### src/rtl/rf_pkg.sv
// Shared register-file types and the 2-way round-robin pick helper.
// Used by reg_file, its sequencers and rf_write_arbiter.
package rf_pkg;

  localparam int RF_ADDR_W = 4;
  localparam int RF_DATA_W = 8;

  typedef logic [RF_ADDR_W-1:0] rf_addr_t;
  typedef logic signed [RF_DATA_W-1:0] rf_data_t;

  typedef struct packed {
    rf_addr_t addr;
    rf_data_t data;
  } rf_wr_t;

  // One-hot grant; a tie goes to the requester named by prio.
  function automatic logic [1:0] rr_pick(
    input logic [1:0] valid,
    input logic       prio
  );
    logic [1:0] g;
    g = 2'b00;
    case (valid)
      2'b01:   g = 2'b01;
      2'b10:   g = 2'b10;
      2'b11:   g = prio ? 2'b10 : 2'b01;
      default: g = 2'b00;
    endcase
    return g;
  endfunction

endpackage

### src/rtl/rf_write_arbiter_rr_arb2.sv
// Two-way round-robin grant with priority pointer and last-grant index.
// Grants are suppressed while rst_n is low.
module rr_arb2
  import rf_pkg::*;
(
  input  logic       clk,
  input  logic       rst_n,
  input  logic [1:0] valid_i,
  output logic [1:0] grant_o,
  output logic       last_o
);

  logic prio_q, prio_d;
  logic last_q, last_d;

  always_comb begin
    grant_o = rst_n ? rr_pick(valid_i, prio_q) : 2'b00;
    prio_d  = prio_q;
    last_d  = last_q;
    if (|grant_o) begin
      prio_d = grant_o[0];
      last_d = grant_o[1];
    end
  end

  always_ff @(posedge clk) begin
    if (!rst_n) begin
      prio_q <= 1'b0;
      last_q <= 1'b0;
    end else begin
      prio_q <= prio_d;
      last_q <= last_d;
    end
  end

  assign last_o = last_q;

endmodule

### src/rtl/rf_write_arbiter.sv
// Register-file write-port arbiter: round-robin, registered write, RAW hazards.
// Optional RF_ARB_ZERO_PROTECT_EN makes register 0 read-only.
module rf_write_arbiter
  import rf_pkg::*;
#(
  parameter int ADDR_W = RF_ADDR_W,
  parameter int DATA_W = RF_DATA_W
) (
  input  logic                     clk,
  input  logic                     rst_n,
  input  logic                     req0_valid,
  input  logic [ADDR_W-1:0]        req0_addr,
  input  logic signed [DATA_W-1:0] req0_data,
  output logic                     req0_ready,
  input  logic                     req1_valid,
  input  logic [ADDR_W-1:0]        req1_addr,
  input  logic signed [DATA_W-1:0] req1_data,
  output logic                     req1_ready,
  input  logic [ADDR_W-1:0]        rd_addr1,
  input  logic [ADDR_W-1:0]        rd_addr2,
  output logic [ADDR_W-1:0]        wr_addr,
  output logic signed [DATA_W-1:0] wr_data,
  output logic                     wr_en,
  output logic                     hazard1,
  output logic                     hazard2,
  output logic                     last_grant
);

  typedef struct packed {
    logic [ADDR_W-1:0]        addr;
    logic signed [DATA_W-1:0] data;
  } wr_t;

  logic [1:0] grant;
  wr_t        pick;
  wr_t        wr_q, wr_d;
  logic       en_q, en_d;
  logic       zero_blk;
  logic       hz_ok;

  rr_arb2 u_arb (
    .clk     (clk),
    .rst_n   (rst_n),
    .valid_i ({req1_valid, req0_valid}),
    .grant_o (grant),
    .last_o  (last_grant)
  );

  assign req0_ready = grant[0];
  assign req1_ready = grant[1];

  always_comb begin
    pick = '0;
    unique case (1'b1)
      grant[0]: pick = '{addr: req0_addr, data: req0_data};
      grant[1]: pick = '{addr: req1_addr, data: req1_data};
      default:  pick = '0;
    endcase
`ifdef RF_ARB_ZERO_PROTECT_EN
    zero_blk = (pick.addr == '0);
`else
    zero_blk = 1'b0;
`endif
    wr_d = wr_q;
    en_d = 1'b0;
    if (|grant) begin
      wr_d = pick;
      en_d = !zero_blk;
    end
  end

  always_ff @(posedge clk) begin
    if (!rst_n) begin
      en_q <= 1'b0;
      wr_q <= '0;
    end else begin
      en_q <= en_d;
      wr_q <= wr_d;
    end
  end

  // Gating with rst_n cancels a write that is in flight at the reset edge.
  assign wr_en   = en_q & rst_n;
  assign wr_addr = wr_q.addr;
  assign wr_data = wr_q.data;

`ifdef RF_ARB_ZERO_PROTECT_EN
  assign hz_ok = wr_en && (wr_addr != '0);
`else
  assign hz_ok = wr_en;
`endif

  assign hazard1 = hz_ok && (rd_addr1 == wr_addr);
  assign hazard2 = hz_ok && (rd_addr2 == wr_addr);

endmodule

### config.mk
export PLATFORM = asap7
export DESIGN_NAME = rf_write_arbiter
export DESIGN_NICKNAME = d
export VERILOG_FILES = /design/src/rtl/rf_pkg.sv /design/src/rtl/rf_write_arbiter_rr_arb2.sv /design/src/rtl/rf_write_arbiter.sv
export SDC_FILE = /design/constraint.sdc
export NUM_CORES = 1
export LEC_CHECK = 0
export BUFFER_PORTS_ARGS = -buffer_cell BUFx4_ASAP7_75t_R
export CAP_MARGIN = 20
export CORE_AREA = 1 1 6.2 6.4
export CORNER = WC
export CTS_BUF_LIST = BUFx8_ASAP7_75t_R BUFx16f_ASAP7_75t_R
export CTS_CLUSTER_SIZE = 25
export DETAILED_ROUTE_END_ITERATION = 8
export DIE_AREA = 0 0 7.2 7.4
export HOLD_SLACK_MARGIN = 2.0
export PLACE_DENSITY_LB_ADDON = 0.05
export SKIP_LAST_GASP = 1
export SYNTH_ARGS = -nofsm -noshare
export SYNTH_HDL_FRONTEND = slang
export SYNTH_HIERARCHICAL = 1
export SYNTH_MINIMUM_KEEP_SIZE = 0
export SYNTH_SLANG_ARGS = --single-unit
export TNS_END_PERCENT = 1
### constraint.sdc
# times in ps, capacitances in fF
create_clock -name clk -period 545 [get_ports clk]
set_input_delay 54.5 -clock clk [delete_from_list [all_inputs] [get_ports clk]]
set_output_delay 54.5 -clock clk [all_outputs]
set_load 10 [all_outputs]
==> summary.md, run 1 <==
| Metric | Value |
|---|---|
| Outcome | finished, final reports clean |
| Final setup vio count | 0 |
| Largest net degree at the start of global routing | 20 |
| Fmax | 2460 MHz |
| #FFs+latches synth | 15 |
| Wire length per cell | 1.43 um |
| CP required | 491 ps |
| Library cells used by synthesis | 23 |
| DRT Pass-1 Iters | 4 |
| Grt peak-use layer | M3 |
| Clock skew | 1.03 ps |
| Grt total ovfl | 0 |
| CTS Hold Bufs | 0 |
| Top cells by area, synth | DFFHQNx1 (35%), AO22x1 (13%), OA21x2 (9.7%) |
| Peak supply drop | 3.93 mV |
| CTS tree | built |
| Max cap viols | 0 |
| Yosys warning count | 33 |
| Pre-CTS setup slack | 196 ps |
| Slew headroom | 0.735 |
| CP Launch Type | flip-flop |
| Most frequent cells in the layout | BUFx4 (53), INVx1 (16), DFFHQNx1 (15) |
| Detail Placement HPWL | 226 um |
| N_diodes | 0 |
| Register area share after synthesis | 0.348 |
| Die Ht | 7.40 um |
| Number of global-route vias before repair | 1097 |
| PortBufs | 53 |
| Post-Syn Nets | 132 |
| Synthesized area per cell | 0.131 um2 |
| Die span in x | 7.20 um |
| Share of layout cells above drive strength 1 | 0.585 |
| I/O pin count | 54 |
| CTS root buf | BUFx8 |
| Antenna Violating Nets Remaining | 0 |
| Via/cell ratio | 5.46 |
| Initial core utilization | 0.478 |
| GR Util M2 | 0.131 |
| Min-delay worst type | primary input to flip-flop |
| Syn Std Cell Area | 12.6 um2 |
| Leak | 270 nW |
| Std cell rows | 19 |
| GRT Overall Usage | 0.0662 |
| Final Max Tran Viols | 0 |
| Core Area | 26.3 um2 |
| Final min period | 406 ps |
| Crit path DAT | 352 ps |
| CTS max path bufs | 2 |
| CP Class | flip-flop to output port |
| GR Util M4 | 0.0359 |
| First-pass GRT wire length | 443 um |
| Initial DRC count | 6 |
| Final nets | 184 |
| Clk slew on worst S/H paths | 20 ps |
| Post-CTS sizing | 0 |
| Htree depth | 1 |
| Worst-Skew Late Latency | 61 ps |
| Commonest non-fill, non-tap cell in the layout | BUFx4 |
| FILL cells | 155 |
| Critical path capture point type | output port |
| Largest area contributor in the netlist | DFFHQNx1 |
| Inserted Clock Buffers | 3 |
| CTS Sinks | 15 |
| GR Layer Usage M3 | 0.131 |
| Worst Path Max Fanout | 4 |
| Gpl congestion | 0.521 |
| DR DRC count | 0 |
| Setup ws final | 139 ps |
| Vias | 1011 |
| Yosys top cell area share | 0.348 |
| Tcrit/Tclk final | 0.745 |
| Final Hold Fails | 0 |
| Postcts setup bufs | 0 |
| Slew @ Worst Pin | 84.6 ps |
| Routed wire length | 264 um |
| Cells after Synth | 96 |
| RSZ-0062 raised after global routing | no |
| Setup TNS Final | 0 ps |
| Area grow syn2layout | 51.4% |
| Die area | 53.3 um2 |
| Pwr/cell area | 4130 nW/um2 |
[final cells by class]
type | instances | area [um2] | area share
Clock buffer | 3 | 0.525 | 0.0276
Clock inverter | 1 | 0.0583 | 0.00307
Tap cell | 38 | 1.11 | 0.0582
Sequential cell | 15 | 4.37 | 0.230
Multi-Input combinational cell | 57 | 6.74 | 0.354
Inverter | 18 | 0.816 | 0.0429
Timing Repair Buffer | 53 | 5.41 | 0.284
[layer usage]
metal / wire [um] / vias up
M7: 0 / -
M6: 0 / 0
M5: 23 / 0
M4: 30 / 31
M3: 115 / 92
M2: 95 / 470
M1: - / 418
[power by group]
group / switching [mW] / total, mW / internal (mW)
registers: 0.00170 / 0.0298 / 0.0281
clock network: 0.00864 / 0.0236 / 0.0150
logic: 0.0125 / 0.0252 / 0.0124
[worst paths after layout]
kind	start	endpoint	slack [ps]	cells after the start
min reg2reg	u_arb/last_o	u_arb/last_o	102	2
max	wr_addr[0]	hazard2	139	4
min	req1_valid	u_arb/prio_q	44	3
max reg2reg	u_arb/prio_q	wr_addr[1]	231	5
[cell usage after synthesis, drive strengths merged]
cell type and n:
DFFHQN 15, OA211 1, AOI21 1, AO32 1
AO22 12, NAND2 1, XOR2 5, AOI22 1
BUF 6, OA21 12, AND5 2, AND2 5
NOR2 12, OA222 1, INV 18, OR2 3
[sequential cells by signal, summed over array words and instances (netlist names)]
register      count
wr_data           8
wr_addr           4
en_q              1
u_arb/last_o      1
u_arb/prio_q      1
[cell families (layout without fill, tap and decap cells)]
group                     count (synthesis)  after routing  share of synthesized area
AOI/OAI and AO/OA                        29             29                      0.276
xor gates and xnor gates                  5              5                     0.0650
buffers and inverters                    24             75                      0.116
DFF                                      15             15                      0.348
and+or+nand+nor                          23             23                      0.195
[critical path: stages (launching register included)]
cell      delay, ps
DFFHQNx1        102
OR2x2            46
AND5x1           62
AND2x4           30
BUFx4            49
[metrics by stage]
stage	area (um2)	power, mW	hold WS [ps]	std cells	util
global route	19.0	0.0806	43.5	185	0.723
CTS	19.0	0.0790	43.3	185	0.723
detailed placement	18.4	0.0559	102	181	0.701
global placement	18.4	0.0557	101	181	0.701
floorplan	12.6	0.0474	58.2	96	-
finish	19.0	0.0787	43.5	185	0.723
Note: power is estimated with default switching activity, not from simulation.
==> run 2, diff against run 1 <==
CORE_AREA = 1 1 6.4 6.6   (was 1 1 6.2 6.4)
DIE_AREA = 0 0 7.4 7.6   (was 0 0 7.2 7.4)
clock period = 418 ps   (was 545 ps; I/O delays follow)
==> run 2 against run 1 <==
Compared with the run above: first-iteration DRC count rose by 100%; worst hold slack lost 13 ps; non-clock buffer count is the same; global-route usage fell by 0.58 points; via count fell by 3.0%; count of clock-buffer cells in the layout unchanged; critical path depth stayed put; routed wire length shrank 1.5%; register-to-register slack lost 130 ps; sequential cell count stayed put; clock power increased by 28%; clock skew is 0.51 ps higher; critical path type unchanged; critical endpoint unchanged.
==> summary.md, run 2 (synthesized netlist as in run 1, its figures left out) <==
| Metric | Value |
|---|---|
| CP Launch Type | flip-flop (unchanged) |
| Vias | 981 (was 1011) |
| CTS Sinks | 15 (unchanged) |
| Final setup vio count | 0 (unchanged) |
| DRT Pass-1 Iters | 2 (was 4) |
| CP Buf/Inv Count | 1 (unchanged) |
| CTS Hold Bufs | 0 (unchanged) |
| CTS tree | built (unchanged) |
| Die Ht | 7.60 um (was 7.40 um) |
| Leak | 269 nW (was 270 nW) |
| Internal Pwr Total | 72.3 uW (was 55.5 uW) |
| Slew @ Worst Pin | 87.8 ps (was 84.6 ps) |
| Fmax | 2540 MHz |
| Postcts setup bufs | 0 (unchanged) |
| Comb power frac | 0.321 (was 0.320) |
| Share of layout cells above drive strength 1 | 0.578 (was 0.585) |
| Die area | 56.2 um2 (was 53.3 um2) |
| Sw Ratio | 0.288 (was 0.291) |
| PnR Total Power | 102 uW (was 78.7 uW) |
| Critical path capture point type | output port (unchanged) |
| Peak supply drop | 4.00 mV (was 3.93 mV) |
| Final min period | 394 ps |
| CTS root buf | BUFx8 (unchanged) |
| Pre-CTS setup slack | 80.0 ps (was 196 ps) |
| CP required | 376 ps (was 491 ps) |
| Slew headroom | 0.726 (was 0.735) |
| Setup ws final | 24.0 ps (was 139 ps) |
| Wire length per cell | 1.39 um (was 1.43 um) |
| DR DRC count | 0 (unchanged) |
| Final Hold Fails | 0 (unchanged) |
| CTS max path bufs | 2 (unchanged) |
| Worst path top cell family by delay | flip-flops (was simple AND/OR/NAND/NOR gates) |
| Std cell rows | 20 (was 19) |
| FILL cells | 156 (was 155) |
| Most frequent cells in the layout | BUFx4 (53), INVx1 (17), DFFHQNx1 (15) (was BUFx4 (53), INVx1 (16), DFFHQNx1 (15)) |
| Crit-path cells | XOR2x1 -> AND5x1 -> AND2x4 -> BUFx4 (was OR2x2 -> AND5x1 -> AND2x4 -> BUFx4) |
| Pwr/cell area | 5340 nW/um2 (was 4130 nW/um2) |
| Inserted Clock Buffers | 3 (unchanged) |
| Post-CTS sizing | 0 (unchanged) |
| RSZ-0062 raised after global routing | no (unchanged) |
| Commonest non-fill, non-tap cell in the layout | BUFx4 (unchanged) |
| Net Sw Power | 29.4 uW (was 22.9 uW) |
| GRT Overall Usage | 0.0604 (was 0.0662) |
| Number of global-route vias before repair | 1066 (was 1097) |
| Clock Power Share | 0.297 (was 0.300) |
| Largest net degree at the start of global routing | 20 (unchanged) |
| Initial core utilization | 0.435 (was 0.478) |
| Antenna Violating Nets Remaining | 0 (unchanged) |
| First-pass GRT wire length | 427 um (was 443 um) |
| Min-delay worst type | primary input to flip-flop (unchanged) |
| Clk slew on worst S/H paths | 19 ps (was 20 ps) |
| Detail Placement HPWL | 221 um (was 226 um) |
| CP Class | flip-flop to output port (unchanged) |
| Final nets | 184 (unchanged) |
| Slowest cell on crit path | DFFHQNx1 (unchanged) |
| Reg power frac | 0.381 (was 0.379) |
| Worst Path Max Fanout | 4 (unchanged) |
| PortBufs | 53 (unchanged) |
| Via/cell ratio | 5.25 (was 5.46) |
| Clock skew | 1.54 ps (was 1.03 ps) |
| Die span in x | 7.40 um (was 7.20 um) |
| N_diodes | 0 (unchanged) |
| Final Max Tran Viols | 0 (unchanged) |
| Grt total ovfl | 0 (unchanged) |
| Core Area | 28.9 um2 (was 26.3 um2) |
| Initial DRC count | 12 (was 6) |
| Htree depth | 1 (unchanged) |
| Crit path DAT | 352 ps (about the same) |
| Worst-Skew Late Latency | 61 ps (about the same) |
| Max cap viols | 0 (unchanged) |
| Routed wire length | 260 um (was 264 um) |
| Gpl congestion | 0.478 (was 0.521) |
| Setup TNS Final | 0 ps (unchanged) |
| I/O pin count | 54 (unchanged) |
| Tcrit/Tclk final | 0.943 |
| Cells after DPL | 183 (was 181) |
| Slowest stage delay, CP | 102 ps (about the same) |
| Outcome | finished, final reports clean (unchanged) |
| Post-Layout Cell Count | 187 (was 185) |
| Max reg flops | 8 (unchanged) |
| Area grow syn2layout | 51.7% (was 51.4%) |
## run 2: tightest hold or removal path, stage by stage
cell and delay (ps):
BUFx4 29, OR2x2 28, AOI21x1 12
## run 2: cell type report
class / instances / area [um2] / share of cell area
repair buffers: 53 / 5.41 / 0.284
clock inverters: 1 / 0.0437 / 0.00229
clock buffers: 3 / 0.525 / 0.0275
multi-input cells: 57 / 6.74 / 0.353
well taps: 40 / 1.17 / 0.0612
flip-flops and latches: 15 / 4.37 / 0.229
inverters: 18 / 0.816 / 0.0428
## run 2: power groups by stage
stage,clock network (mW),registers (mW),logic [mW]
detailed placement,0,0.0399,0.0330
global route,0.0317,0.0390,0.0339
CTS,0.0305,0.0389,0.0330
finish,0.0303,0.0389,0.0327
global placement,0,0.0399,0.0328
floorplan,0,0.0395,0.0223
## run 2: final timing paths
path	start	to	slack (ps)	cells after the start
max reg2reg	u_arb/prio_q	wr_addr[3]	105	5
min	req1_valid	u_arb/prio_q	31	3
min reg2reg	u_arb/last_o	u_arb/last_o	103	2
max	wr_addr[2]	hazard2	24	4
## run 2: through the flow
step / cell area (um2) / util / hold slack [ps]
2_1_floorplan: 12.6 / - / 45.5
4_1_cts: 19.1 / 0.661 / 31.2
3_5_place_dp: 18.5 / 0.641 / 98.2
3_3_place_gp: 18.5 / 0.641 / 97.0
6_report: 19.1 / 0.661 / 31.0
5_1_grt: 19.1 / 0.661 / 32.1
## run 2: routing by layer
layer	vias to the layer above	global-route usage	part of all wire	wire length [um]
M3	60	0.118	0.45	118
M4	31	0.0389	0.10	27
M6	0	0	0	0
M1	418	-	-	-
M5	0	0.0299	0.092	24
M7	-	0	0	0
M2	472	0.111	0.35	90
